**config.mk**
```make
export PLATFORM = asap7
export DESIGN_NAME = pad_gpio_ctrl_flat
export DESIGN_NICKNAME = d
export VERILOG_FILES = /design/src/rtl/pad_gpio_ctrl_pkg.sv /design/src/rtl/pad_gpio_ctrl_if.sv /design/src/rtl/pad_gpio_pin.sv /design/src/rtl/pad_gpio_ctrl.sv /design/src/flat_wrapper.sv
export SDC_FILE = /design/constraint.sdc
export NUM_CORES = 1
export LEC_CHECK = 0
export ABC_AREA = 1
export BUFFER_PORTS_ARGS = -buffer_cell BUFx4_ASAP7_75t_R
export CELL_PAD_IN_SITES_DETAIL_PLACEMENT = 1
export CELL_PAD_IN_SITES_GLOBAL_PLACEMENT = 2
export CORE_UTILIZATION = 40
export CORNER = BC
export CTS_CLUSTER_DIAMETER = 15
export DETAILED_ROUTE_END_ITERATION = 16
export PLACE_DENSITY_LB_ADDON = 0.05
export SETUP_SLACK_MARGIN = 10.0
export SLEW_MARGIN = 5
export SYNTH_ARGS = -nofsm -noshare
export SYNTH_HDL_FRONTEND = slang
export SYNTH_SLANG_ARGS = --single-unit
export TNS_END_PERCENT = 100
```
**constraint.sdc**
```tcl
# times in ps, capacitances in fF
create_clock -name clk -period 240 [get_ports clk]
set_clock_uncertainty 15 [all_clocks]
set_input_delay 48 -clock clk [delete_from_list [all_inputs] [get_ports clk]]
set_output_delay 48 -clock clk [all_outputs]
set_load 5 [all_outputs]
```
**src/rtl/pad_gpio_ctrl_pkg.sv**
```systemverilog
// Shared constants and pad drive-mode encoding for the GPIO pad controller.
// pad_drive() maps one pin's core request onto the pad cell c2p/c2p_en pair.
package pad_gpio_ctrl_pkg;

   localparam int DEFAULT_WIDTH = 8;
   localparam int DEFAULT_DEB_W = 8;

   typedef enum logic {
      PAD_PUSH_PULL  = 1'b0,
      PAD_OPEN_DRAIN = 1'b1
   } pad_mode_e;

   typedef struct packed {
      logic c2p;
      logic c2p_en;
   } pad_drive_t;

   // Open-drain pins only ever pull low: driving a 1 means releasing the pad.
   function automatic pad_drive_t pad_drive(pad_mode_e mode, logic value, logic enable);
      pad_drive_t d;
      d.c2p    = 1'b0;
      d.c2p_en = 1'b0;
      case (mode)
         PAD_PUSH_PULL: begin
            d.c2p    = value;
            d.c2p_en = enable;
         end
         PAD_OPEN_DRAIN: begin
            d.c2p    = 1'b0;
            d.c2p_en = enable & ~value;
         end
         default: ;
      endcase
      return d;
   endfunction

endpackage

```
**src/rtl/pad_gpio_ctrl_if.sv**
```systemverilog
// Signal bundle between the core/pad side (master) and the GPIO controller (slave).
// There is no valid/ready handshake: every signal is a level, sampled on each rising clk edge.
interface pad_gpio_ctrl_if #(
   parameter int WIDTH = pad_gpio_ctrl_pkg::DEFAULT_WIDTH,
   parameter int DEB_W = pad_gpio_ctrl_pkg::DEFAULT_DEB_W
);

   logic [WIDTH-1:0] out_value;
   logic [WIDTH-1:0] out_enable;
   logic [WIDTH-1:0] open_drain;
   logic [DEB_W-1:0] deb_limit;
   logic [WIDTH-1:0] irq_rise_en;
   logic [WIDTH-1:0] irq_fall_en;
   logic [WIDTH-1:0] irq_clear;
   logic [WIDTH-1:0] pad_p2c;
   logic [WIDTH-1:0] pad_c2p;
   logic [WIDTH-1:0] pad_c2p_en;
   logic [WIDTH-1:0] in_value;
   logic [WIDTH-1:0] irq_pending;
   logic             irq;

   modport master (
      output out_value, out_enable, open_drain, deb_limit,
      output irq_rise_en, irq_fall_en, irq_clear, pad_p2c,
      input  pad_c2p, pad_c2p_en, in_value, irq_pending, irq
   );

   modport slave (
      input  out_value, out_enable, open_drain, deb_limit,
      input  irq_rise_en, irq_fall_en, irq_clear, pad_p2c,
      output pad_c2p, pad_c2p_en, in_value, irq_pending, irq
   );

endinterface

```
**src/rtl/pad_gpio_pin.sv**
```systemverilog
// One GPIO pin: registered pad drive, two-flop input synchronizer, debounce
// against a shared hold count, and sticky rise/fall edge flags.
module pad_gpio_pin
   import pad_gpio_ctrl_pkg::*;
#(
   parameter int DEB_W = DEFAULT_DEB_W
) (
   input  logic             clk,
   input  logic             resetn,
   input  logic             out_value,
   input  logic             out_enable,
   input  logic             open_drain,
   input  logic [DEB_W-1:0] deb_limit,
   input  logic             irq_rise_en,
   input  logic             irq_fall_en,
   input  logic             irq_clear,
   input  logic             pad_p2c,
   output logic             pad_c2p,
   output logic             pad_c2p_en,
   output logic             in_value,
   output logic             irq_pending
);

   pad_mode_e        mode;
   pad_drive_t       drive_next;
   logic             sync1_q;
   logic             sync2_q;
   logic             stable_q;
   logic             stable_next;
   logic             stable_d_q;
   logic [DEB_W-1:0] count_q;
   logic [DEB_W-1:0] count_next;
   logic             pending_q;
   logic             pending_next;
   logic             rise;
   logic             fall;

   assign mode       = pad_mode_e'(open_drain);
   assign drive_next = pad_drive(mode, out_value, out_enable);

   // Debounce: the count only advances while sync2 disagrees with stable.
   // Using >= makes a limit lowered below the running count take effect at once.
   always_comb begin
      stable_next = stable_q;
      count_next  = count_q;
      if (sync2_q == stable_q) begin
         count_next = '0;
      end else if (count_q >= deb_limit) begin
         stable_next = sync2_q;
         count_next  = '0;
      end else begin
         count_next = count_q + 1'b1;
      end
   end

   // A new edge outranks a simultaneous clear so it is never lost.
   always_comb begin
      rise         = stable_q & ~stable_d_q & irq_rise_en;
      fall         = ~stable_q & stable_d_q & irq_fall_en;
      pending_next = rise | fall | (pending_q & ~irq_clear);
   end

   always_ff @(posedge clk or negedge resetn) begin
      if (!resetn) begin
         sync1_q    <= 1'b0;
         sync2_q    <= 1'b0;
         stable_q   <= 1'b0;
         stable_d_q <= 1'b0;
         count_q    <= '0;
         pending_q  <= 1'b0;
         pad_c2p    <= 1'b0;
         pad_c2p_en <= 1'b0;
      end else begin
         sync1_q    <= pad_p2c;
         sync2_q    <= sync1_q;
         stable_q   <= stable_next;
         stable_d_q <= stable_q;
         count_q    <= count_next;
         pending_q  <= pending_next;
         pad_c2p    <= drive_next.c2p;
         pad_c2p_en <= drive_next.c2p_en;
      end
   end

   assign in_value    = stable_q;
   assign irq_pending = pending_q;

endmodule

```
**src/rtl/pad_gpio_ctrl.sv**
```systemverilog
// GPIO pad controller top: WIDTH independent pad_gpio_pin slices plus the
// combined interrupt line.
module pad_gpio_ctrl
   import pad_gpio_ctrl_pkg::*;
#(
   parameter int WIDTH = DEFAULT_WIDTH,
   parameter int DEB_W = DEFAULT_DEB_W
) (
   input logic            clk,
   input logic            resetn,
   pad_gpio_ctrl_if.slave bus
);

   logic [WIDTH-1:0] c2p;
   logic [WIDTH-1:0] c2p_en;
   logic [WIDTH-1:0] in_val;
   logic [WIDTH-1:0] pending;

   for (genvar i = 0; i < WIDTH; i++) begin : g_pin
      pad_gpio_pin #(
         .DEB_W(DEB_W)
      ) u_pin (
         .clk         (clk),
         .resetn      (resetn),
         .out_value   (bus.out_value[i]),
         .out_enable  (bus.out_enable[i]),
         .open_drain  (bus.open_drain[i]),
         .deb_limit   (bus.deb_limit),
         .irq_rise_en (bus.irq_rise_en[i]),
         .irq_fall_en (bus.irq_fall_en[i]),
         .irq_clear   (bus.irq_clear[i]),
         .pad_p2c     (bus.pad_p2c[i]),
         .pad_c2p     (c2p[i]),
         .pad_c2p_en  (c2p_en[i]),
         .in_value    (in_val[i]),
         .irq_pending (pending[i])
      );
   end

   assign bus.pad_c2p     = c2p;
   assign bus.pad_c2p_en  = c2p_en;
   assign bus.in_value    = in_val;
   assign bus.irq_pending = pending;
   assign bus.irq         = |pending;

endmodule

```
**src/flat_wrapper.sv**
```systemverilog
// flat-port wrapper written by rule: the top's interface ports become plain ports
module pad_gpio_ctrl_flat import pad_gpio_ctrl_pkg::*;
#(
   parameter int WIDTH = DEFAULT_WIDTH,
   parameter int DEB_W = DEFAULT_DEB_W
)
  (clk, resetn, bus_out_value, bus_out_enable, bus_open_drain, bus_deb_limit, bus_irq_rise_en, bus_irq_fall_en, bus_irq_clear, bus_pad_p2c, bus_pad_c2p, bus_pad_c2p_en, bus_in_value, bus_irq_pending, bus_irq);
  pad_gpio_ctrl_if #(.WIDTH(WIDTH), .DEB_W(DEB_W)) bus_i ();
  input logic clk;
  input logic resetn;
  input wire logic [$bits(bus_i.out_value)-1:0] bus_out_value;
  input wire logic [$bits(bus_i.out_enable)-1:0] bus_out_enable;
  input wire logic [$bits(bus_i.open_drain)-1:0] bus_open_drain;
  input wire logic [$bits(bus_i.deb_limit)-1:0] bus_deb_limit;
  input wire logic [$bits(bus_i.irq_rise_en)-1:0] bus_irq_rise_en;
  input wire logic [$bits(bus_i.irq_fall_en)-1:0] bus_irq_fall_en;
  input wire logic [$bits(bus_i.irq_clear)-1:0] bus_irq_clear;
  input wire logic [$bits(bus_i.pad_p2c)-1:0] bus_pad_p2c;
  output wire logic [$bits(bus_i.pad_c2p)-1:0] bus_pad_c2p;
  output wire logic [$bits(bus_i.pad_c2p_en)-1:0] bus_pad_c2p_en;
  output wire logic [$bits(bus_i.in_value)-1:0] bus_in_value;
  output wire logic [$bits(bus_i.irq_pending)-1:0] bus_irq_pending;
  output wire logic [$bits(bus_i.irq)-1:0] bus_irq;
  assign bus_i.out_value = bus_out_value;
  assign bus_i.out_enable = bus_out_enable;
  assign bus_i.open_drain = bus_open_drain;
  assign bus_i.deb_limit = bus_deb_limit;
  assign bus_i.irq_rise_en = bus_irq_rise_en;
  assign bus_i.irq_fall_en = bus_irq_fall_en;
  assign bus_i.irq_clear = bus_irq_clear;
  assign bus_i.pad_p2c = bus_pad_p2c;
  assign bus_pad_c2p = bus_i.pad_c2p;
  assign bus_pad_c2p_en = bus_i.pad_c2p_en;
  assign bus_in_value = bus_i.in_value;
  assign bus_irq_pending = bus_i.irq_pending;
  assign bus_irq = bus_i.irq;
  pad_gpio_ctrl #(.WIDTH(WIDTH), .DEB_W(DEB_W)) u_core (.clk(clk), .resetn(resetn), .bus(bus_i));
endmodule
```
Word-level counts from Yosys, hierarchy flattened
Cells that the tools add are included.

Logic and storage cells: 233. Register bits: 120. Bits of input ports: 66. Output and inout port bits: 33.

Magnitude comparators: 8. $add $sub $neg: 8. Bitwise gates (word level): 112. Muxes and demuxes: 24. Eq/ne operators: 8. Reductions and logical operators: 9.

Operators by type and width (count): 8-bit 2-to-1 mux (16); 8-bit by 1-bit adder with 8-bit output (second input constant) (8); 8-bit >= comparator (8); 1-bit AND (48); 1-bit NOT (48); 2-bit one-hot mux with 2 select lines (8); 1-bit bitwise OR (16); 2-bit AND reduction (8); 1-bit == test (8); 8-bit OR reduction (1).

Longest topological paths before layout
Gate-level depths: netlist of run 1.

Depth in word-level cells: 5. Depth in mapped cells: 10. Gate-level depth less buffers: 8.

By module
From an unflattened synthesis of run 1, not the netlist that was laid out.

Cell total of the unflattened synthesis: 807. Area, all modules: 112.353 µm².

Modules (own cells, without submodules): pad_gpio_pin (area each 13.953 µm², sequential area each 5.686 µm², instances 8, cells an instance 100); pad_gpio_ctrl (area each 0.729 µm², sequential area each 0.000 µm², instances 1, cells an instance 7).

Worst setup path before layout of run 1
OpenSTA, ideal clock, no wires.

Path kind: input port to flip-flop. From: input port bus_deb_limit[1]. To: register u_core.g_pin[0].u_pin.count_q[0]. Cell stages on the path: 8. Buffers on the path: 2. Arrival: 169.8 ps. Path slack: 40.0 ps. Data required time: 209.8 ps. Library setup time: 15.2 ps. Path through: BUFx2 > INVx3 > BUFx6f > OAI21x1 > AOI21x1 > OAI21x1 > NAND3x2 > NOR2x1.

Cells in the longest elaborated chain, start to end: 3.

RTL lines: start: declaration (line flat_wrapper.sv:14) `input wire logic [$bits(bus_i.deb_limit)-1:0] bus_deb_limit;`; 8-bit >= comparator (line pad_gpio_pin.sv:48) `end else if (count_q >= deb_limit) begin`; 8-bit 2-to-1 mux (line pad_gpio_pin.sv:48); 8-bit 2-to-1 mux (line pad_gpio_pin.sv:46) `if (sync2_q == stable_q) begin`; via u_core.g_pin[0].u_pin.count_next[0] (line pad_gpio_pin.sv:32) `logic [DEB_W-1:0] count_next;`; end signal: assignment (line pad_gpio_pin.sv:78) `count_q <= count_next;`; end: declaration (line pad_gpio_pin.sv:31) `logic [DEB_W-1:0] count_q;`.

The timed path passes the listed nets, and every way through them passes these cells. A chain may end at the register's enable or synchronous reset.

Worst setup path after layout of run 1
From: register u_core.g_pin[2].u_pin.pending_q. To: output port bus_irq.

Cells in the longest elaborated chain, start to end: 1.

RTL lines: start: declaration (line pad_gpio_pin.sv:33) `logic pending_q;`; start signal: assignment (line pad_gpio_pin.sv:79) `pending_q <= pending_next;`; 8-bit OR reduction (line pad_gpio_ctrl.sv:44) `assign bus.irq = |pending;`; end: declaration (line flat_wrapper.sv:23) `output wire logic [$bits(bus_i.irq)-1:0] bus_irq;`.

Every way passes these cells.

==> results.yml, run 1 <==
grt:
  grt_max_degree: 40
  gr-total-overflow: 0
  grt_pass1_wl_mm: 3.51
  track_usage: 0.0796
  grt_pass1_vias: 7285
detailed_routing:
  wl_m2_um: 822
  wirelength_mm: 2.18
  vias_per_cell: 5.82
  drc: 0
  wl_per_cell_um: 1.80
  dr.pass1.iters: 3
  dr_wl_m4_um: 127
  drt.antenna.violating_nets: 0
  drt_iter0_drc: 152
  vias: 7053
  wl_m3_mm: 1.16
min_path:
  hold_start: "bus_irq_clear[3]"
  whs_endpoint: "u_core.g_pin[3].u_pin.irq_pending"
  hp-class: "input pin to flip-flop"
  hold_depth: 4
clock_tree:
  path_clk_slew_ps: 13
  cts_sinks: 120
  cts_post_setup_buffers_inserted: 0
  clock-root-buffer: "BUFx4"
  cts_buffers: 17
  htree_levels: 4
  clockBufferDepth: 2
  insertion_delay_ps: 63
  cts_tree: "built"
die:
  die-width_um: 18.5
  die_h_um: 18.5
  coreArea_um2: 267
  ios: 99
  rows: 60
  dieArea_um2: 343
  start_util: 0.409
power_and_ir_drop:
  p_leak_nw: 69.9
  vdd_drop_max_mv: 8.54
  total_power_mw: 2.89
  powerDensity_mw_per_mm2: 21200
final_layout:
  drive_above_1_share: 0.333
  fin_util: 0.512
  final-instance-count-excl-fill: 1211
  diodes: 0
  flow.area_growth_from_synthesis_pct: 25.1
  fin_nets: 1144
  fillCellCount: 1841
synthesis:
  synth_cell_type_count: 30
  avgSynthCellArea_um2: 0.138
  synth_top_area_frac: 0.416
  synth.area.top_cells: "DFFASRHQNx1, NOR2x1, XOR2x2"
  yosysSeqAreaShare: 0.416
  ys_top_cells_by_count: "INVx1, NOR2x1, DFFASRHQNx1"
  synth_top_area_cell: "DFFASRHQNx1"
  async_reset_ff_frac: 1.00
  synth.cell_area_um2: 109
  dominantRegCellSynth: "DFFASRHQNx1"
  synth_cells: 789
  synth_seq_cells: 120
  synth_warnings: 1
  synth_most_common_cell: "INVx1"
sta:
  grt_setup_unrepaired: "true"
  period_share: 1.08
  relSlewSlack: 0.668
  setup_viol: 1
  hold_viol: 0
  worst_pin_slew_ps: 106
  clock.fmax_mhz: 3860
  final_max_slew_viol_count: 0
  fin_ws_ps: -19.3
  fin_crit_ps: 259
setup_path:
  crit_arrival_ps: 196
  startpoint_type: "flip-flop"
  worstPathMaxFanout: 3
  r2r-end: "u_core.g_pin[1].u_pin.count_q[7]"
  crit_type: "flip-flop to output port"
  cp.required_ps: 177
  critPathCaptureType: "output port"
  r2r_slack_ps: 37
  reg2reg_depth: 6
  timing.rr.start: "u_core.g_pin[1].u_pin.count_q[0]"
place:
  dp.cells: 1088
  gp_congestion: 0.534
  io_buffers: 98
  dpl.hpwl_mm: 1.57
job:
  cap_violations: 0
run_status:
  outcome: "finished with violations"
  violations: "setup timing"
## layout by cell type (no fill, tap or decap), types with 2 or more instances in the layout
master / instances
INVx1: 163
NOR2x1: 155
DFFASRHQNx1: 120
TIEHIx1: 120
BUFx4: 98
BUFx2: 92
XOR2x2: 59
NAND2x1: 54
AOI21x1: 37
OAI21x1: 26
XNOR2x2: 25
NAND3x1: 16
AO21x1: 16
BUFx10: 16
MAJx2: 14
AND2x2: 12
AOI22x1: 9
NAND3x2: 8
OA21x2: 8
AO32x1: 8
INVx5: 7
BUFx6f: 5
BUFx3: 5
INVx2: 4
INVx3: 4
BUFx12: 3
INVx4: 2
## where the power goes
group / total [mW] / switching, mW / leakage [nW] / internal [mW]
clock network: 0.872 / 0.360 / 4.72 / 0.512
registers: 0.898 / 0.135 / 13.0 / 0.763
logic: 1.12 / 0.623 / 52.2 / 0.498
## area by class of cell
cell class / count / area (µm²) / area share
inverter: 169 / 7.52 / 0.0551
tap: 120 / 3.50 / 0.0256
timing repair buffer: 198 / 17.7 / 0.130
tie: 120 / 5.25 / 0.0384
clock buffer: 21 / 4.14 / 0.0303
sequential: 120 / 45.5 / 0.333
clock inverter: 11 / 1.02 / 0.00747
multi-input combinational: 452 / 52.0 / 0.381
## state kept, by name, summed over array words and instances (netlist names)
register,count
u_core.g_pin.u_pin.pad_c2p_en,8
u_core.g_pin.u_pin.sync1_q,8
u_core.g_pin.u_pin.irq_pending,8
u_core.g_pin.u_pin.pad_c2p,8
u_core.g_pin.u_pin.count_q,64
u_core.g_pin.u_pin.sync2_q,8
u_core.g_pin.u_pin.in_value,8
u_core.g_pin.u_pin.stable_d_q,8
## cell families (layout without fill, tap and decap cells)
| logic type | count (synthesis) | after routing | share of synthesized area |
|---|---|---|---|
| and+or+nand+nor | 247 | 247 | 0.224 |
| buffers and inverters | 216 | 399 | 0.107 |
| DFF | 120 | 120 | 0.416 |
| AOI/OAI and AO/OA | 106 | 106 | 0.111 |
| xor gates and xnor gates | 85 | 85 | 0.125 |
| adders and majority gates | 14 | 14 | 0.0168 |
| other | 1 | 120 | 0.000400 |
## layer usage
layer / global-route usage / share of wire / vias up
M6: 0 / 0 / 0
M4: 0.0247 / 0.058 / 69
M3: 0.174 / 0.53 / 230
M5: 0.0242 / 0.031 / 2
M2: 0.164 / 0.38 / 3966
M7: 0 / 0 / -
M1: - / - / 2786
## worst max-delay path, stage by stage (launching register included)
cell and delay (ps):
DFFASRHQNx1 43, INVx2 10, OR4x1 32, OR5x1 32
BUFx6f 16
## metrics by stage
step                hold WS, ps  TNS [ps]  setup slack, ps  instance area [µm²]
detailed placement         16.3         0             17.8                  125
global placement           16.0         0             18.8                  125
floorplan                  15.8         0             40.0                  114
CTS                       0.536     -20.4            -20.4                  137
global route             0.0282     -25.2            -25.2                  137
finish                     3.09     -19.3            -19.3                  137
## how the worst max path moves through the flow
stage | from | to | slack, ps | cells after the start
5_1_grt | u_core.g_pin[2].u_pin.irq_pending | bus_irq | -25 | 4
3_5_place_dp | bus_deb_limit[6] | u_core.g_pin[1].u_pin.count_q[4] | 18 | 8
3_3_place_gp | bus_deb_limit[6] | u_core.g_pin[1].u_pin.count_q[4] | 19 | 8
2_1_floorplan | bus_deb_limit[1] | u_core.g_pin[0].u_pin.count_q[0] | 40 | 8
6_report | u_core.g_pin[2].u_pin.irq_pending | bus_irq | -19 | 4
4_1_cts | u_core.g_pin[2].u_pin.irq_pending | bus_irq | -20 | 4
## repair_timing
item	4_1_cts	5_1_grt
hold endpoints to repair	75	1
endpoints found under the setup margin	1	2
gates cloned	0	0
gates resized for setup	3	1
pin swaps	2	0
hold buffers	90	1
Power figures use the tool's default switching activity.
==> run 2, diff against run 1 <==
Settings changed: RECOVER_POWER set to 50.
==> results.yml, run 2 (same netlist as run 1, synthesis figures left out) <==
clock_tree:
  insertion_delay_ps: 63
  clock-root-buffer: "BUFx4"
  cts_buffers: 17
  cts_sinks: 120
  clockBufferDepth: 2
  cts_tree: "built"
  htree_levels: 4
  path_clk_slew_ps: 13
final_layout:
  final_cell_mix: "INVx1, NOR2x1, DFFASRHQNx1, TIEHIx1"
  diodes: 0
  final-instance-count-excl-fill: 1211
  fin_nets: 1144
  multi_input_area_um2: 52.0
  top_register: "u_core.g_pin.u_pin.count_q"
  seq_area_um2: 45.5
  flow.area_growth_from_synthesis_pct: 24.9
  drive_above_1_share: 0.332
  largest_reg_flops: 64
  fillCellCount: 1840
  fin_util: 0.511
  final_cell_area_um2: 136
  final_common_cell: "INVx1"
detailed_routing:
  wirelength_mm: 2.17
  vias_per_cell: 5.80
  dr.pass1.iters: 3
  drc: 0
  wl_per_cell_um: 1.80
  vias: 7028
  drt.antenna.violating_nets: 0
  drt_iter0_drc: 131
sta:
  setup_viol: 1
  grt_setup_unrepaired: "true"
  relSlewSlack: 0.526
  period_share: 1.08
  clock.fmax_mhz: 3860
  fin_tns_setup_ps: -19.0
  fin_ws_ps: -19.0
  fin_hold_ws_ps: 3.20
  worst_pin_slew_ps: 152
  final_max_slew_viol_count: 0
  hold_viol: 0
  fin_crit_ps: 259
grt:
  track_usage: 0.0796
  gr-total-overflow: 0
  grt_pass1_wl_mm: 3.51
  grt_max_degree: 40
  grt_pass1_vias: 7285
power_and_ir_drop:
  vdd_drop_max_mv: 8.55
  p_int_mw: 1.77
  p_seq_frac: 0.311
  total_power_mw: 2.89
  p_leak_nw: 69.6
  p_comb_frac: 0.387
  netSwitchingFraction: 0.387
  powerDensity_mw_per_mm2: 21200
  power.switching_mw: 1.12
  clockPowerShare: 0.302
place:
  pre_cts_ws_ps: 17.8
  dp.cells: 1088
  io_buffers: 98
  gp_congestion: 0.534
  placed_cell_area_um2: 125
  dpl.hpwl_mm: 1.57
min_path:
  hp-class: "input pin to flip-flop"
setup_path:
  path_buf_inv: 2
  slowest_stage: "DFFASRHQNx1"
  critPathCaptureType: "output port"
  crit_arrival_ps: 196
  cp.required_ps: 177
  path_cells: "INVx2 > OR4x1 > OR5x1 > BUFx6f"
  crit_family: "simple AND/OR/NAND/NOR gates"
  cpPeakStageDelay_ps: 42
  r2r_slack_ps: 36
  crit_type: "flip-flop to output port"
  startpoint_type: "flip-flop"
  worstPathMaxFanout: 3
die:
  dieArea_um2: 343
  rows: 60
  die_h_um: 18.5
  die-width_um: 18.5
  start_util: 0.409
  ios: 99
  coreArea_um2: 267
job:
  cap_violations: 0
run_status:
  violations: "setup timing"
  outcome: "finished with violations"
[run 2: changes by cell type in the layout (fill, tap and decap cells not counted)]
cell    previous run  this run
BUFx4             98        97
BUFx6f             5         2
INVx1            163       164
INVx2              4         3
BUFx3              5         4
BUFx2             92        97
[run 2: final timing paths]
path | start | cells after the start | end
setup / recovery | u_core.g_pin[2].u_pin.irq_pending | 4 | bus_irq
hold / removal | bus_irq_clear[3] | 4 | u_core.g_pin[3].u_pin.irq_pending
setup reg to reg | u_core.g_pin[1].u_pin.count_q[0] | 6 | u_core.g_pin[1].u_pin.count_q[7]
hold reg to reg | u_core.g_pin[7].u_pin.sync1_q | 1 | u_core.g_pin[7].u_pin.sync2_q
max in group asynchronous | resetn | 4 | u_core.g_pin[4].u_pin.count_q[4]
min in group asynchronous | resetn | 3 | u_core.g_pin[1].u_pin.sync2_q
[run 2: layout make-up]
cell class                      instances  area share
Clock buffer                           21      0.0304
Clock inverter                         11     0.00748
Inverter                              169      0.0551
Multi-Input combinational cell        452       0.382
Sequential cell                       120       0.334
Tap cell                              120      0.0257
Tie cell                              120      0.0385
Timing Repair Buffer                  198       0.128
[run 2: power by group through the flow]
stage                     sequential, mW  combinational, mW  clock (mW)
after CTS                          0.900               1.13       0.885
after detailed placement           0.912               1.10           0
after floorplan                    0.892              0.917           0
final                              0.897               1.12       0.872
after global routing               0.909               1.17       0.910
after global placement             0.908               1.08           0
[run 2: what timing repair did]
item | CTS | global route
setup buffers | 0 | 0
pin swaps | 2 | 0
hold buffers | 90 | 1
setup endpoints to repair | 1 | 2
hold endpoints to repair | 75 | 1
resized for setup | 3 | 1
[run 2: per-layer routing]
metal	GRT usage	share of wire	vias to the layer above	routed length [µm]
M1	-	-	2786	-
M2	0.164	0.38	3938	819
M3	0.174	0.53	233	1160
M4	0.0247	0.058	71	127
M5	0.0242	0.031	0	68
M6	0	0	0	0
M7	0	0	-	0
[run 2: worst reg2reg max path: stages (launching register included)]
cell         delay [ps]
DFFASRHQNx1          56
NOR2x1               22
NAND3x1              24
NOR2x1               20
NAND3x1              19
XNOR2x2              28
NOR2x1                8
==> run 3, diff against run 2 <==
==> constraint.sdc (replaced) <==
# times in ps, capacitances in fF
create_clock -name clk -period 240 [get_ports clk]
set_clock_uncertainty 15 [all_clocks]
set_input_delay 24 -clock clk [delete_from_list [all_inputs] [get_ports clk]]
set_output_delay 24 -clock clk [all_outputs]
set_load 5 [all_outputs]
==> results.yml, run 3 (same netlist as run 1, synthesis figures left out) <==
detailed_routing:
  drt.antenna.violating_nets: 0
  wirelength_mm: 2.31
  drc: 0
  drt_iter0_drc: 88
  wl_per_cell_um: 1.77
  dr_wl_m4_um: 120
  wl_m3_mm: 1.24
  vias: 7421
  wl_m2_um: 884
  dr.pass1.iters: 5
  vias_per_cell: 5.67
place:
  io_buffers: 98
  gp_congestion: 0.525
  dpl.hpwl_mm: 1.56
  dp.cells: 1085
clock_tree:
  cts_sinks: 120
  cts_buffers: 17
  clock-root-buffer: "BUFx4"
  insertion_delay_ps: 63
  htree_levels: 4
  clockBufferDepth: 2
  cts_tree: "built"
  path_clk_slew_ps: 13
setup_path:
  crit_arrival_ps: 194
  worstPathMaxFanout: 3
  crit_type: "flip-flop to output port"
  critPathCaptureType: "output port"
  startpoint_type: "flip-flop"
  slowest_stage: "DFFASRHQNx1"
  cp.required_ps: 201
  path_cells: "INVx2 > OR4x1 > OR5x1 > BUFx6f"
  cpPeakStageDelay_ps: 42
die:
  dieArea_um2: 343
  coreArea_um2: 267
  die-width_um: 18.5
  die_h_um: 18.5
  rows: 60
  ios: 99
  start_util: 0.409
sta:
  grt_setup_unrepaired: "true"
  setup_viol: 0
  worst_pin_slew_ps: 180
  final_max_slew_viol_count: 0
  fin_crit_ps: 233
  clock.fmax_mhz: 4280
  relSlewSlack: 0.438
  period_share: 0.973
  hold_viol: 0
grt:
  grt_pass1_vias: 7832
  gr-total-overflow: 0
  grt_max_degree: 52
  grt_pass1_wl_mm: 3.77
  track_usage: 0.0849
min_path:
  hp-class: "input pin to flip-flop"
power_and_ir_drop:
  total_power_mw: 3.02
  vdd_drop_max_mv: 8.39
  powerDensity_mw_per_mm2: 20900
  p_leak_nw: 74.0
final_layout:
  final-instance-count-excl-fill: 1308
  fillCellCount: 1921
  final_cell_mix: "BUFx2, INVx1, NOR2x1, DFFASRHQNx1, TIEHIx1"
  top_register: "u_core.g_pin.u_pin.count_q"
  diodes: 0
  flow.area_growth_from_synthesis_pct: 32.2
  drive_above_1_share: 0.388
  fin_nets: 1241
  final_common_cell: "BUFx2"
  largest_reg_flops: 64
job:
  cap_violations: 0
run_status:
  outcome: "complete, no violations"
-- run 3: routing by layer --
layer,up-vias,track usage,part of all wire
M3,228,0.187,0.54
M6,0,0,0
M7,-,0,0
M2,4156,0.178,0.38
M1,2980,-,-
M4,57,0.0238,0.052
M5,0,0.0227,0.029
-- run 3: timing repair --
item	CTS	global route
setup buffers	0	0
setup endpoints to repair	1	1
pin swaps	2	1
hold buffers	190	1
hold endpoints to repair	83	1
gates resized for setup	5	0
-- run 3: final cells by class --
class                           count  area, µm²  share of cell area
Multi-Input combinational cell    452       52.0               0.360
Inverter                          169       7.54              0.0522
Tap cell                          120       3.50              0.0242
Sequential cell                   120       45.5               0.315
Timing Repair Buffer              295       24.4               0.169
Tie cell                          120       5.25              0.0363
Clock inverter                     12       2.10              0.0145
Clock buffer                       20       4.07              0.0282
-- run 3: final timing paths --
path	from	end	slack, ps	depth (start not counted)
worst max-delay path	u_core.g_pin[7].u_pin.irq_pending	bus_irq	7	4
worst min-delay path	bus_irq_fall_en[2]	u_core.g_pin[2].u_pin.irq_pending	3	5
worst max register to register	u_core.g_pin[1].u_pin.count_q[0]	u_core.g_pin[1].u_pin.count_q[7]	31	6
worst min register to register	u_core.g_pin[1].u_pin.sync1_q	u_core.g_pin[1].u_pin.sync2_q	13	1
max in group asynchronous	resetn	u_core.g_pin[1].u_pin.count_q[3]	127	5
min in group asynchronous	resetn	u_core.g_pin[2].u_pin.count_q[2]	7	5
-- run 3: metrics by stage --
| stage | util | setup TNS [ps] | hold WS, ps | setup slack [ps] | cell area, µm² |
|---|---|---|---|---|---|
| 4_1_cts | 0.542 | 0 | 0.866 | 1.83 | 145 |
| 3_3_place_gp | 0.466 | 0 | 15.3 | 42.3 | 124 |
| 3_5_place_dp | 0.466 | 0 | 15.3 | 36.3 | 124 |
| 5_1_grt | 0.541 | -3.96 | 0.279 | -3.96 | 144 |
| 6_report | 0.541 | 0 | 3.43 | 6.51 | 144 |
| 2_1_floorplan | - | 0 | -7.90 | 44.8 | 114 |
-- run 3: power breakdown --
part / internal, mW / switching, mW
registers: 0.763 / 0.136
logic: 0.570 / 0.647
clock network: 0.516 / 0.385
total: 1.85 / 1.17
-- run 3: worst max-delay path, delay by kind of cell (launching register included) --
family	cells	cell delay (ps)
flops	1	42
buf+inv	2	26
simple gates	2	62
